--- src/rtl/layer4_weight_streamer.sv ---
// Weight-side transmitter for a residual basic block: fetches three contiguous
// weight segments from memory and replays them on the conv1/conv2/projection streams.
module layer4_weight_streamer #(
   parameter int unsigned DATA_WIDTH = 32,
   parameter int unsigned ADDR_WIDTH = 32,
   parameter int unsigned WEIGHT_NUM1 = 131072,
   parameter int unsigned WEIGHT_NUM2 = 2359296,
   parameter int unsigned WEIGHT_NUM3 = 131072,
   parameter logic [ADDR_WIDTH-1:0] BASE1 = 'd0,
   parameter logic [ADDR_WIDTH-1:0] BASE2 = 'd131072,
   parameter logic [ADDR_WIDTH-1:0] BASE3 = 'd2490368,
   parameter int unsigned MAX_OUTSTANDING = 8
) (
   input  logic                  clk,
   input  logic                  reset,
   input  logic                  start,
   output logic                  busy,
   output logic                  done,
   output logic                  mem_req,
   output logic [ADDR_WIDTH-1:0] mem_addr,
   input  logic                  mem_ack,
   input  logic                  mem_rvalid,
   input  logic [DATA_WIDTH-1:0] mem_rdata,
   output logic                  valid_weight_out1,
   output logic                  valid_weight_out2,
   output logic                  valid_weight_out3,
   output logic [DATA_WIDTH-1:0] weight_out1,
   output logic [DATA_WIDTH-1:0] weight_out2,
   output logic [DATA_WIDTH-1:0] weight_out3
);

   localparam int unsigned TOTAL = WEIGHT_NUM1 + WEIGHT_NUM2 + WEIGHT_NUM3;
   localparam int unsigned CNT_W = $clog2(TOTAL + 1);
   localparam int unsigned OUT_W = $clog2(MAX_OUTSTANDING + 1);
   localparam logic [CNT_W-1:0] END1    = CNT_W'(WEIGHT_NUM1);
   localparam logic [CNT_W-1:0] END2    = CNT_W'(WEIGHT_NUM1 + WEIGHT_NUM2);
   localparam logic [CNT_W-1:0] TOTAL_C = CNT_W'(TOTAL);
   localparam logic [CNT_W-1:0] LAST_C  = CNT_W'(TOTAL - 1);
   localparam logic [OUT_W-1:0] MAX_C   = OUT_W'(MAX_OUTSTANDING);

   typedef enum logic [1:0] {IDLE, FETCH, DRAIN, DONE} state_t;

   state_t           state;
   logic [CNT_W-1:0] req_cnt;
   logic [CNT_W-1:0] rsp_cnt;
   logic [OUT_W-1:0] outstanding;

   logic             ack;
   logic             take;
   logic             dec;
   logic [CNT_W-1:0] req_nxt;
   logic [OUT_W-1:0] out_nxt;

   // Segment index of a word position; empty segments fall through naturally.
   function automatic logic [1:0] seg_of(input logic [CNT_W-1:0] cnt);
      if (cnt < END1)      return 2'd1;
      else if (cnt < END2) return 2'd2;
      else                 return 2'd3;
   endfunction

   function automatic logic [ADDR_WIDTH-1:0] addr_of(input logic [CNT_W-1:0] cnt);
      case (seg_of(cnt))
         2'd1:    return BASE1 + ADDR_WIDTH'(cnt);
         2'd2:    return BASE2 + ADDR_WIDTH'(cnt - END1);
         default: return BASE3 + ADDR_WIDTH'(cnt - END2);
      endcase
   endfunction

   always_comb begin
      ack     = mem_req & mem_ack;
      take    = mem_rvalid & ((state == FETCH) | (state == DRAIN));
      dec     = take & (outstanding != '0);
      req_nxt = req_cnt + CNT_W'(ack);
      out_nxt = outstanding + OUT_W'(ack) - OUT_W'(dec);
   end

   always_ff @(posedge clk or negedge reset) begin
      if (!reset) begin
         state             <= IDLE;
         req_cnt           <= '0;
         rsp_cnt           <= '0;
         outstanding       <= '0;
         busy              <= 1'b0;
         done              <= 1'b0;
         mem_req           <= 1'b0;
         mem_addr          <= '0;
         valid_weight_out1 <= 1'b0;
         valid_weight_out2 <= 1'b0;
         valid_weight_out3 <= 1'b0;
         weight_out1       <= '0;
         weight_out2       <= '0;
         weight_out3       <= '0;
      end else begin
         done              <= 1'b0;
         valid_weight_out1 <= 1'b0;
         valid_weight_out2 <= 1'b0;
         valid_weight_out3 <= 1'b0;

         // Returned words are routed by their position in the overall sequence.
         if (take) begin
            case (seg_of(rsp_cnt))
               2'd1: begin
                  weight_out1       <= mem_rdata;
                  valid_weight_out1 <= 1'b1;
               end
               2'd2: begin
                  weight_out2       <= mem_rdata;
                  valid_weight_out2 <= 1'b1;
               end
               default: begin
                  weight_out3       <= mem_rdata;
                  valid_weight_out3 <= 1'b1;
               end
            endcase
            rsp_cnt <= rsp_cnt + 1'b1;
         end

         case (state)
            IDLE: begin
               if (start) begin
                  state       <= FETCH;
                  busy        <= 1'b1;
                  req_cnt     <= '0;
                  rsp_cnt     <= '0;
                  outstanding <= '0;
                  mem_req     <= 1'b1;
                  mem_addr    <= addr_of('0);
               end
            end
            FETCH: begin
               req_cnt     <= req_nxt;
               outstanding <= out_nxt;
               // Request is recomputed from next-cycle counts so an unacked one stays put.
               mem_req     <= (req_nxt < TOTAL_C) && (out_nxt < MAX_C);
               if (req_nxt < TOTAL_C) mem_addr <= addr_of(req_nxt);
               if (take && (rsp_cnt == LAST_C)) begin
                  state <= DONE;
                  done  <= 1'b1;
               end else if (req_nxt == TOTAL_C) begin
                  state <= DRAIN;
               end
            end
            DRAIN: begin
               outstanding <= out_nxt;
               if (take && (rsp_cnt == LAST_C)) begin
                  state <= DONE;
                  done  <= 1'b1;
               end
            end
            default: begin
               busy  <= 1'b0;
               state <= IDLE;
            end
         endcase
      end
   end

endmodule

--- config.mk ---
export PLATFORM = asap7
export DESIGN_NAME = layer4_weight_streamer
export DESIGN_NICKNAME = d
export VERILOG_FILES = /design/src/rtl/layer4_weight_streamer.sv
export SDC_FILE = /design/constraint.sdc
export NUM_CORES = 1
export LEC_CHECK = 0
export BUFFER_PORTS_ARGS = -buffer_cell BUFx2_ASAP7_75t_R
export CAP_MARGIN = 20
export CORE_ASPECT_RATIO = 0.6
export CORE_MARGIN = 1.2
export CORE_UTILIZATION = 45
export CORNER = BC
export CTS_CLUSTER_SIZE = 28
export DETAILED_ROUTE_END_ITERATION = 10
export GPL_ROUTABILITY_DRIVEN = 1
export PLACE_DENSITY = 0.68
export SYNTH_ARGS = -nofsm -noshare
export SYNTH_HDL_FRONTEND = slang
export SYNTH_SLANG_ARGS = --single-unit
--- constraint.sdc ---
# times in ps, capacitances in fF
create_clock -name clk -period 390 [get_ports clk]
set_input_delay 58.5 -clock clk [delete_from_list [all_inputs] [get_ports clk]]
set_output_delay 58.5 -clock clk [all_outputs]
set_load 10 [all_outputs]
==> qor.yml, run 1 <==
finalHoldViolations: 0
rows: 47
via_count: 9001
cts_num_sinks: 174
worstPathRequired_ps: 437
grt_pass1_vias: 7960
gp_congestion: 0.574
syn_to_final_growth_pct: 20.7
die_h_um: 15.5
cts_setup_buffers: 0
core_area_um2: 275
die-area_um2: 374
vias_per_cell: 6.87
final_util_pct: 56.2
cts_root_buf: "BUFx8"
drt_iter0_markers: 200
synthFlopType: "DFFASRHQNx1"
dp_slack_ps: 80.6
final_layout_size_suffix_gt1_share_pct: 23.8
wirelength_um: 2760
dp_hpwl_um: 2010
yosys.area.top_type: "DFFASRHQNx1"
setup_tns_ps: 0
period_share_pct: 80.2
cp.arrival_ps: 359
finalMaxSlewViolations: 0
drv_cap: 0
ir_drop_uv: 9190
dp.cells: 1279
finalPower_mw: 2.67
grt_max_degree: 68
grt_first_pass_wirelength_um: 4310
p_leak_nw: 74.1
finClkSkew_ps: 7.40
grt_setup_unrepaired: "no"
hold_path.class: "in -> reg"
syn_inst: 898
status: "finished clean"
cts_tree: "done"
io_pins: 171
synth_seq_cells: 174
worst_slew_pin_slew_ps: 241
finalWorstSetupSlack_ps: 77.4
cts_buffers: 17
whs_ps: 12.0
synthTopCellsByCount: "DFFASRHQNx1, INVx1, AO21x1"
diodes: 0
synth-seq-area-share_pct: 51.5
fin_crit_ps: 313
fmax_ghz: 3.20
first_pass_iters: 4
endpoint_kind: "flop"
die_x_um: 24.2
path_clk_slew_ps: 12
final_area_um2: 155
clock_latency_ps: 62
maxSlewHeadroom_pct: 24.8
powerDensity_nw_per_um2: 17200
synth_cell_types: 39
fin_nets: 1242
synth.most_common_cell: "DFFASRHQNx1"
synth.area.top_cells: "DFFASRHQNx1, AO21x1, NOR2x1"
ctsHtreeMaxLevel: 4
ys_async_sr_fraction_pct: 100
finalSetupViolCount: 0
start_util_pct: 46.5
synth_top_area_share_pct: 51.5
grt_use_total_pct: 8.92
syn_avg_cell_area_um2: 0.143
syn_area_um2: 128
wl_per_cell_um: 2.10
post_dp_cell_area_um2: 147
yosys_warnings: 1
post-route-drc-count: 0
fin_cells: 1311
cp_max_fo: 11
overflow: 0
clock_path_buffers: 2
cts_hold_buf: 0
crit_type: "reg -> reg"
numPortBuffers: 160
start_kind: "flop"
cts-resized-gates: 0
postRouteAntennaNets: 0
==> final timing paths <==
path                            cells past startpoint                     endpoint                      from  slack [ps]
worst max-delay path                                7        rsp_cnt[21]$_DFF_PN0_      state[0]$_DFFE_PN0P_          77
worst min-delay path                                2  weight_out1[16]$_DFFE_PN0P_             mem_rdata[16]          12
worst max register to register                      7        rsp_cnt[21]$_DFF_PN0_      state[0]$_DFFE_PN0P_          77
worst min register to register                      1     mem_addr[10]$_DFFE_PN0P_  mem_addr[10]$_DFFE_PN0P_          39
max in group asynchronous                           2   weight_out2[5]$_DFFE_PN0P_                     reset         301
min in group asynchronous                           1         rsp_cnt[5]$_DFF_PN0_                     reset          26
==> cell families (layout without fill, tap and decap cells) <==
| family | Yosys count | after routing | synth area share, % |
|---|---|---|---|
| flip-flops | 174 | 174 | 51.5 |
| buffers and inverters | 215 | 352 | 9.23 |
| other | 2 | 184 | 0.0683 |
| XOR/XNOR | 26 | 26 | 3.28 |
| AND/OR/NAND/NOR | 284 | 284 | 20.5 |
| adder cells (fa/ha/maj) | 1 | 1 | 0.159 |
| AO/OA/AOI/OAI | 196 | 196 | 15.3 |
==> registers in the layout, summed over array words and instances, names as in the netlist, 2 cells and up <==
signal and flops:
rsp_cnt 22, weight_out2 32, req_cnt 22, mem_addr 22
outstanding 4, weight_out3 32, weight_out1 32, state 2
==> final cells by class <==
type                    instances  area [µm²]
clock inverters                11        1.74
repair buffers                170        13.1
fillers                      1427         121
well taps                      94        2.74
inverters                     150        6.58
multi-input cells             507        50.4
clock buffers                  21        6.08
flip-flops and latches        174        66.0
tie cells                     184        8.05
==> cell usage in the layout (no fill, tap or decap), drive strengths merged, types with 18 or more instances in the layout <==
cell type and instances:
AO21 131, NOR2 110, BUF 191, AND3 35, NAND2 19, OR2 18
DFFASRHQN 174, INV 158, OR3 35, TIEHI 174, OAI21 29
==> per-layer routing <==
layer | routed length [µm] | part of all wire [%] | global-route usage (%) | vias to the layer above
M1 | - | - | - | 3315
M2 | 1130 | 41 | 22.6 | 4895
M3 | 1170 | 43 | 15.2 | 628
M4 | 302 | 11 | 3.10 | 161
M5 | 152 | 5.5 | 3.50 | 2
M6 | 0 | 0 | 0 | 0
M7 | 0 | 0 | 0 | -
==> worst max-delay path, cell delays in order, from the launching register on <==
cell         delay (ps)
DFFASRHQNx1          69
XNOR2x1              34
OR5x1                51
OR3x1                38
OR3x1                40
OR3x1                26
XOR2x2               24
AND2x2               14
==> where the power goes <==
| group | switching, mW | internal [mW] |
|---|---|---|
| sequential | 0.141 | 0.749 |
| combinational | 0.637 | 0.361 |
| clock | 0.312 | 0.466 |
| total | 1.09 | 1.58 |
Power figures use the tool's default switching activity.
==> inputs of run 2 (changes only) <==
- clock period: 390 -> 310 ps (I/O delays scaled with it)
==> qor.yml, run 2 (synthesis results as in run 1) <==
fin_nets: 1289
wirelength_um: 2790
finalSetupViolCount: 0
powerDensity_nw_per_um2: 21500
drv_cap: 0
setup_tns_ps: 0
hold_path.class: "in -> async"
period_share_pct: 90.2
cts_root_buf: "BUFx8"
worst-path-buf-inv: 0
diodes: 0
finalPower_mw: 3.39
grt_pass1_vias: 8247
cts_hold_buf: 13
cts_buffers: 17
worst_slew_pin_slew_ps: 157
fill_cells: 1470
io_pins: 171
final_layout_size_suffix_gt1_share_pct: 26.6
finalWorstSetupSlack_ps: 30.3
postRouteAntennaNets: 0
status: "complete, but fails checks"
violations: "hold timing"
crit_path_max_incr_delay_ps: 58
start_util_pct: 46.5
core_area_um2: 275
via_count: 9366
path_clk_slew_ps: 10
maxSlewHeadroom_pct: 50.9
mostFrequentLayoutCells: "BUFx2, DFFASRHQNx1, TIEHIx1, INVx1, AO21x1"
crit_path_start: "req_cnt[0]$_DFFE_PN0P_"
fin_cells: 1357
grt_use_total_pct: 9.03
dp.cells: 1299
dp_slack_ps: 31.2
fmax_ghz: 3.58
die_x_um: 24.2
grt_first_pass_wirelength_um: 4380
start_kind: "flop"
whs_ps: -3.33
cp_slowest_cell: "OR5x1"
fin_crit_ps: 280
cts-resized-gates: 0
rows: 47
crit_family: "simple AND/OR/NAND/NOR gates"
final_area_um2: 158
post_dp_cell_area_um2: 148
crit_type: "reg -> reg"
path_cells: "OR2x2 > OR5x1 > OR4x1 > AOI22x1 > AND5x1 > OA21x2 > OA211x2"
grt_setup_unrepaired: "no"
cts_tree: "done"
clock_path_buffers: 2
gp_congestion: 0.571
cts_setup_buffers: 0
overflow: 0
finalMaxSlewViolations: 0
final_common_cell: "BUFx2"
wl_per_cell_um: 2.05
endpoint_kind: "flop"
top_regs: "weight_out1 (32), weight_out2 (32), weight_out3 (32)"
m3WireLength_um: 1220
clock_latency_ps: 69
routed-wl-m4_um: 301
ctsHtreeMaxLevel: 4
r2r-start: "req_cnt[0]$_DFFE_PN0P_"
die_h_um: 15.5
drt_iter0_markers: 179
finalHoldViolations: 3
dp_hpwl_um: 2050
syn_to_final_growth_pct: 23.0
die-area_um2: 374
cts_num_sinks: 174
p_leak_nw: 77.1
ir_drop_uv: 9900
first_pass_iters: 4
finClkSkew_ps: 14.4
grt_max_degree: 65
vias_per_cell: 6.90
post-route-drc-count: 0
numPortBuffers: 160
cp.arrival_ps: 321
cp_max_fo: 9
m2Wirelength_um: 1150
worstPathRequired_ps: 352
[run 2: changes by cell type in the layout (fill, tap and decap cells not counted), sizes merged]
cell / change
BUF: +51
CKINVDC: -3
INV: -2
[run 2: layout make-up]
| type | count | area (µm²) | area share [%] |
|---|---|---|---|
| Sequential cell | 174 | 66.0 | 41.8 |
| Multi-Input combinational cell | 507 | 50.4 | 32.0 |
| Timing Repair Buffer | 217 | 16.6 | 10.5 |
| Tie cell | 184 | 8.05 | 5.11 |
| Clock buffer | 25 | 6.74 | 4.27 |
| Inverter | 150 | 6.58 | 4.17 |
| Tap cell | 94 | 2.74 | 1.74 |
| Clock inverter | 6 | 0.525 | 0.333 |
[run 2: routing by layer]
metal | global-route usage [%] | part of all wire, %
M7 | 0 | 0
M6 | 0 | 0
M5 | 2.47 | 4.0
M4 | 3.46 | 11
M3 | 15.8 | 44
M2 | 23.0 | 41
[run 2: final timing paths]
path / slack [ps] / cells after the start / end
worst max-delay path: 30 / 7 / state[0]$_DFFE_PN0P_
worst min-delay path: -3 / 1 / rsp_cnt[12]$_DFF_PN0_
worst max register to register: 30 / 7 / state[0]$_DFFE_PN0P_
worst min register to register: 39 / 1 / mem_addr[10]$_DFFE_PN0P_
max in group asynchronous: 217 / 2 / weight_out3[21]$_DFFE_PN0P_
min in group clk: 1 / 2 / weight_out3[5]$_DFFE_PN0P_
[run 2: through the flow]
| stage | utilization (%) | hold WS, ps |
|---|---|---|
| finish | 57.2 | -3.33 |
| global route | 57.2 | 0.455 |
| CTS | 56.8 | 0.0184 |
| detailed placement | 53.9 | 38.4 |
| global placement | 53.9 | 38.3 |
| floorplan | - | 29.6 |
[run 2: power breakdown]
part | switching (mW) | leakage, nW | internal (mW)
Combinational | 0.835 | 50.2 | 0.476
Clock | 0.359 | 7.07 | 0.632
Sequential | 0.150 | 19.8 | 0.942
==> inputs of run 3 (changes only) <==
- ABC_AREA: unset -> 1
- PLACE_DENSITY: 0.68 -> 0.67
==> qor.yml, run 3 <==
die-area_um2: 386
vias_per_cell: 6.61
diodes: 0
numPortBuffers: 160
post-route-drc-count: 0
finalSetupViolCount: 0
final_common_cell: "INVx1"
maxSlewHeadroom_pct: 58.8
cts_num_sinks: 174
synthTopCellsByCount: "INVx1, DFFASRHQNx1, NOR2x1"
synth.area.top_cells: "DFFASRHQNx1, NOR2x1, AO21x1"
synth.most_common_cell: "INVx1"
drt_iter0_markers: 192
gp_congestion: 0.565
ir_drop_uv: 5010
synth_cell_types: 36
start_util_pct: 46.3
cts_buffers: 17
clock_latency_ps: 61
fin_nets: 1350
die_x_um: 24.6
wl_per_cell_um: 2.00
worstPathRequired_ps: 353
core_area_um2: 287
finalMaxSlewViolations: 0
final_util_pct: 57.2
finClkSkew_ps: 5.95
postRouteAntennaNets: 0
syn_avg_cell_area_um2: 0.141
yosys.area.top_type: "DFFASRHQNx1"
cp_slowest_cell: "DFFASRHQNx1"
r2r_slack_ps: 9
synthFlopType: "DFFASRHQNx1"
dp.cells: 1362
overflow: 0
grt_pass1_vias: 8134
grt_first_pass_wirelength_um: 4400
grt_use_total_pct: 8.98
worst_slew_pin_slew_ps: 132
fmax_ghz: 3.33
io_pins: 171
synth-seq-area-share_pct: 49.6
m2Wirelength_um: 1260
cts_root_buf: "BUFx8"
p_leak_nw: 90.5
cp_max_fo: 24
finalPower_mw: 2.05
via_count: 9386
finalWorstSetupSlack_ps: 9.30
dp_hpwl_um: 2170
crit_top_cell: "NOR2x2"
status: "finished clean"
dp_slack_ps: 10.1
path_clk_slew_ps: 12
m3WireLength_um: 1190
final_layout_size_suffix_gt1_share_pct: 26.4
die_h_um: 15.7
ctsHtreeMaxLevel: 4
top_regs: "weight_out1 (32), weight_out2 (32), weight_out3 (32)"
fin_cells: 1420
finalHoldViolations: 0
yosys_warnings: 1
cp.arrival_ps: 344
path_cells: "NOR2x2 > NAND2x1 > NOR3x2 > NAND3x2 > NOR2x2 > XOR2x2 > OA21x2 > NOR2x2 > NOR2x2 > BUFx10 > NOR2x1 > AOI21x1"
clock_path_buffers: 2
fin_crit_ps: 301
ys_async_sr_fraction_pct: 100
period_share_pct: 97.0
syn_to_final_growth_pct: 23.4
routed-wl-m4_um: 272
rows: 48
crit_path_max_incr_delay_ps: 50
start_kind: "flop"
synth_seq_cells: 174
endpoint_kind: "flop"
mostFrequentLayoutCells: "INVx1, BUFx2, DFFASRHQNx1, TIEHIx1, NOR2x1"
cts_tree: "done"
grt_max_degree: 48
crit_type: "reg -> reg"
drv_cap: 0
syn_area_um2: 133
setup_tns_ps: 0
synth_top_area_share_pct: 49.6
wirelength_um: 2840
first_pass_iters: 4
powerDensity_nw_per_um2: 12500
hold_path.class: "in -> reg"
syn_inst: 942
## run 3: path summary, 6_finish.rpt
check | from | endpoint | cells after the start
worst max-delay path | req_cnt[1]$_DFFE_PN0P_ | mem_addr[2]$_DFFE_PN0P_ | 12
worst min-delay path | mem_rdata[22] | weight_out2[22]$_DFFE_PN0P_ | 2
worst max register to register | req_cnt[1]$_DFFE_PN0P_ | mem_addr[2]$_DFFE_PN0P_ | 12
worst min register to register | mem_addr[6]$_DFFE_PN0P_ | mem_addr[6]$_DFFE_PN0P_ | 1
max in group asynchronous | reset | weight_out3[3]$_DFFE_PN0P_ | 4
min in group asynchronous | reset | mem_addr[21]$_DFFE_PN0P_ | 3
## run 3: critical path: cells and delay by family (launching register included)
family | cells | cell delay [ps]
buffers and inverters | 1 | 22
AOI/OAI and AO/OA | 2 | 30
xor gates and xnor gates | 1 | 26
and+or+nand+nor | 8 | 134
DFF | 1 | 50
## run 3: where the power goes
part | total (mW) | switching (mW) | internal [mW]
logic | 0.329 | 0.202 | 0.126
clock network | 1.00 | 0.362 | 0.639
registers | 0.717 | 0.0368 | 0.680
## run 3: timing repair
action / 4_1_cts / 5_1_grt
hold buffers: 13 / 7
resized for setup: 0 / 1
setup endpoints to repair: 0 / 14
hold endpoints to repair: 32 / 10
setup buffers: 0 / 7
## run 3: logic make-up (layout without fill, tap and decap cells)
logic type | after synthesis | count (layout) | share of synthesized area (%)
AND/OR/NAND/NOR | 310 | 310 | 23.6
flip-flops | 174 | 174 | 49.6
buffers and inverters | 237 | 437 | 9.28
AO/OA/AOI/OAI | 195 | 195 | 14.5
adder cells (fa/ha/maj) | 1 | 1 | 0.154
other | 2 | 184 | 0.0658
XOR/XNOR | 23 | 23 | 2.78
## run 3: cell type report
class | count | area, µm²
Tap cell | 96 | 2.80
Tie cell | 184 | 8.05
Clock inverter | 6 | 0.510
Clock buffer | 25 | 6.88
Multi-Input combinational cell | 529 | 54.6
Sequential cell | 174 | 66.0
Inverter | 193 | 8.60
Timing Repair Buffer | 213 | 16.6
Fill cell | 1527 | 123
## run 3: per-stage QoR
stage | hold slack (ps) | instance area [µm²]
2_1_floorplan | 29.6 | 141
3_3_place_gp | 39.3 | 155
3_5_place_dp | 39.2 | 155
4_1_cts | 0.151 | 163
5_1_grt | 0.316 | 164
6_report | 1.63 | 164
## run 3: per-layer routing
metal	vias to the layer above	global-route usage, %	share of wire [%]
M5	0	2.36	3.9
M7	-	0	0
M4	137	3.36	9.6
M1	3449	-	-
M2	5237	23.9	45
M6	0	0	0
M3	563	14.9	42
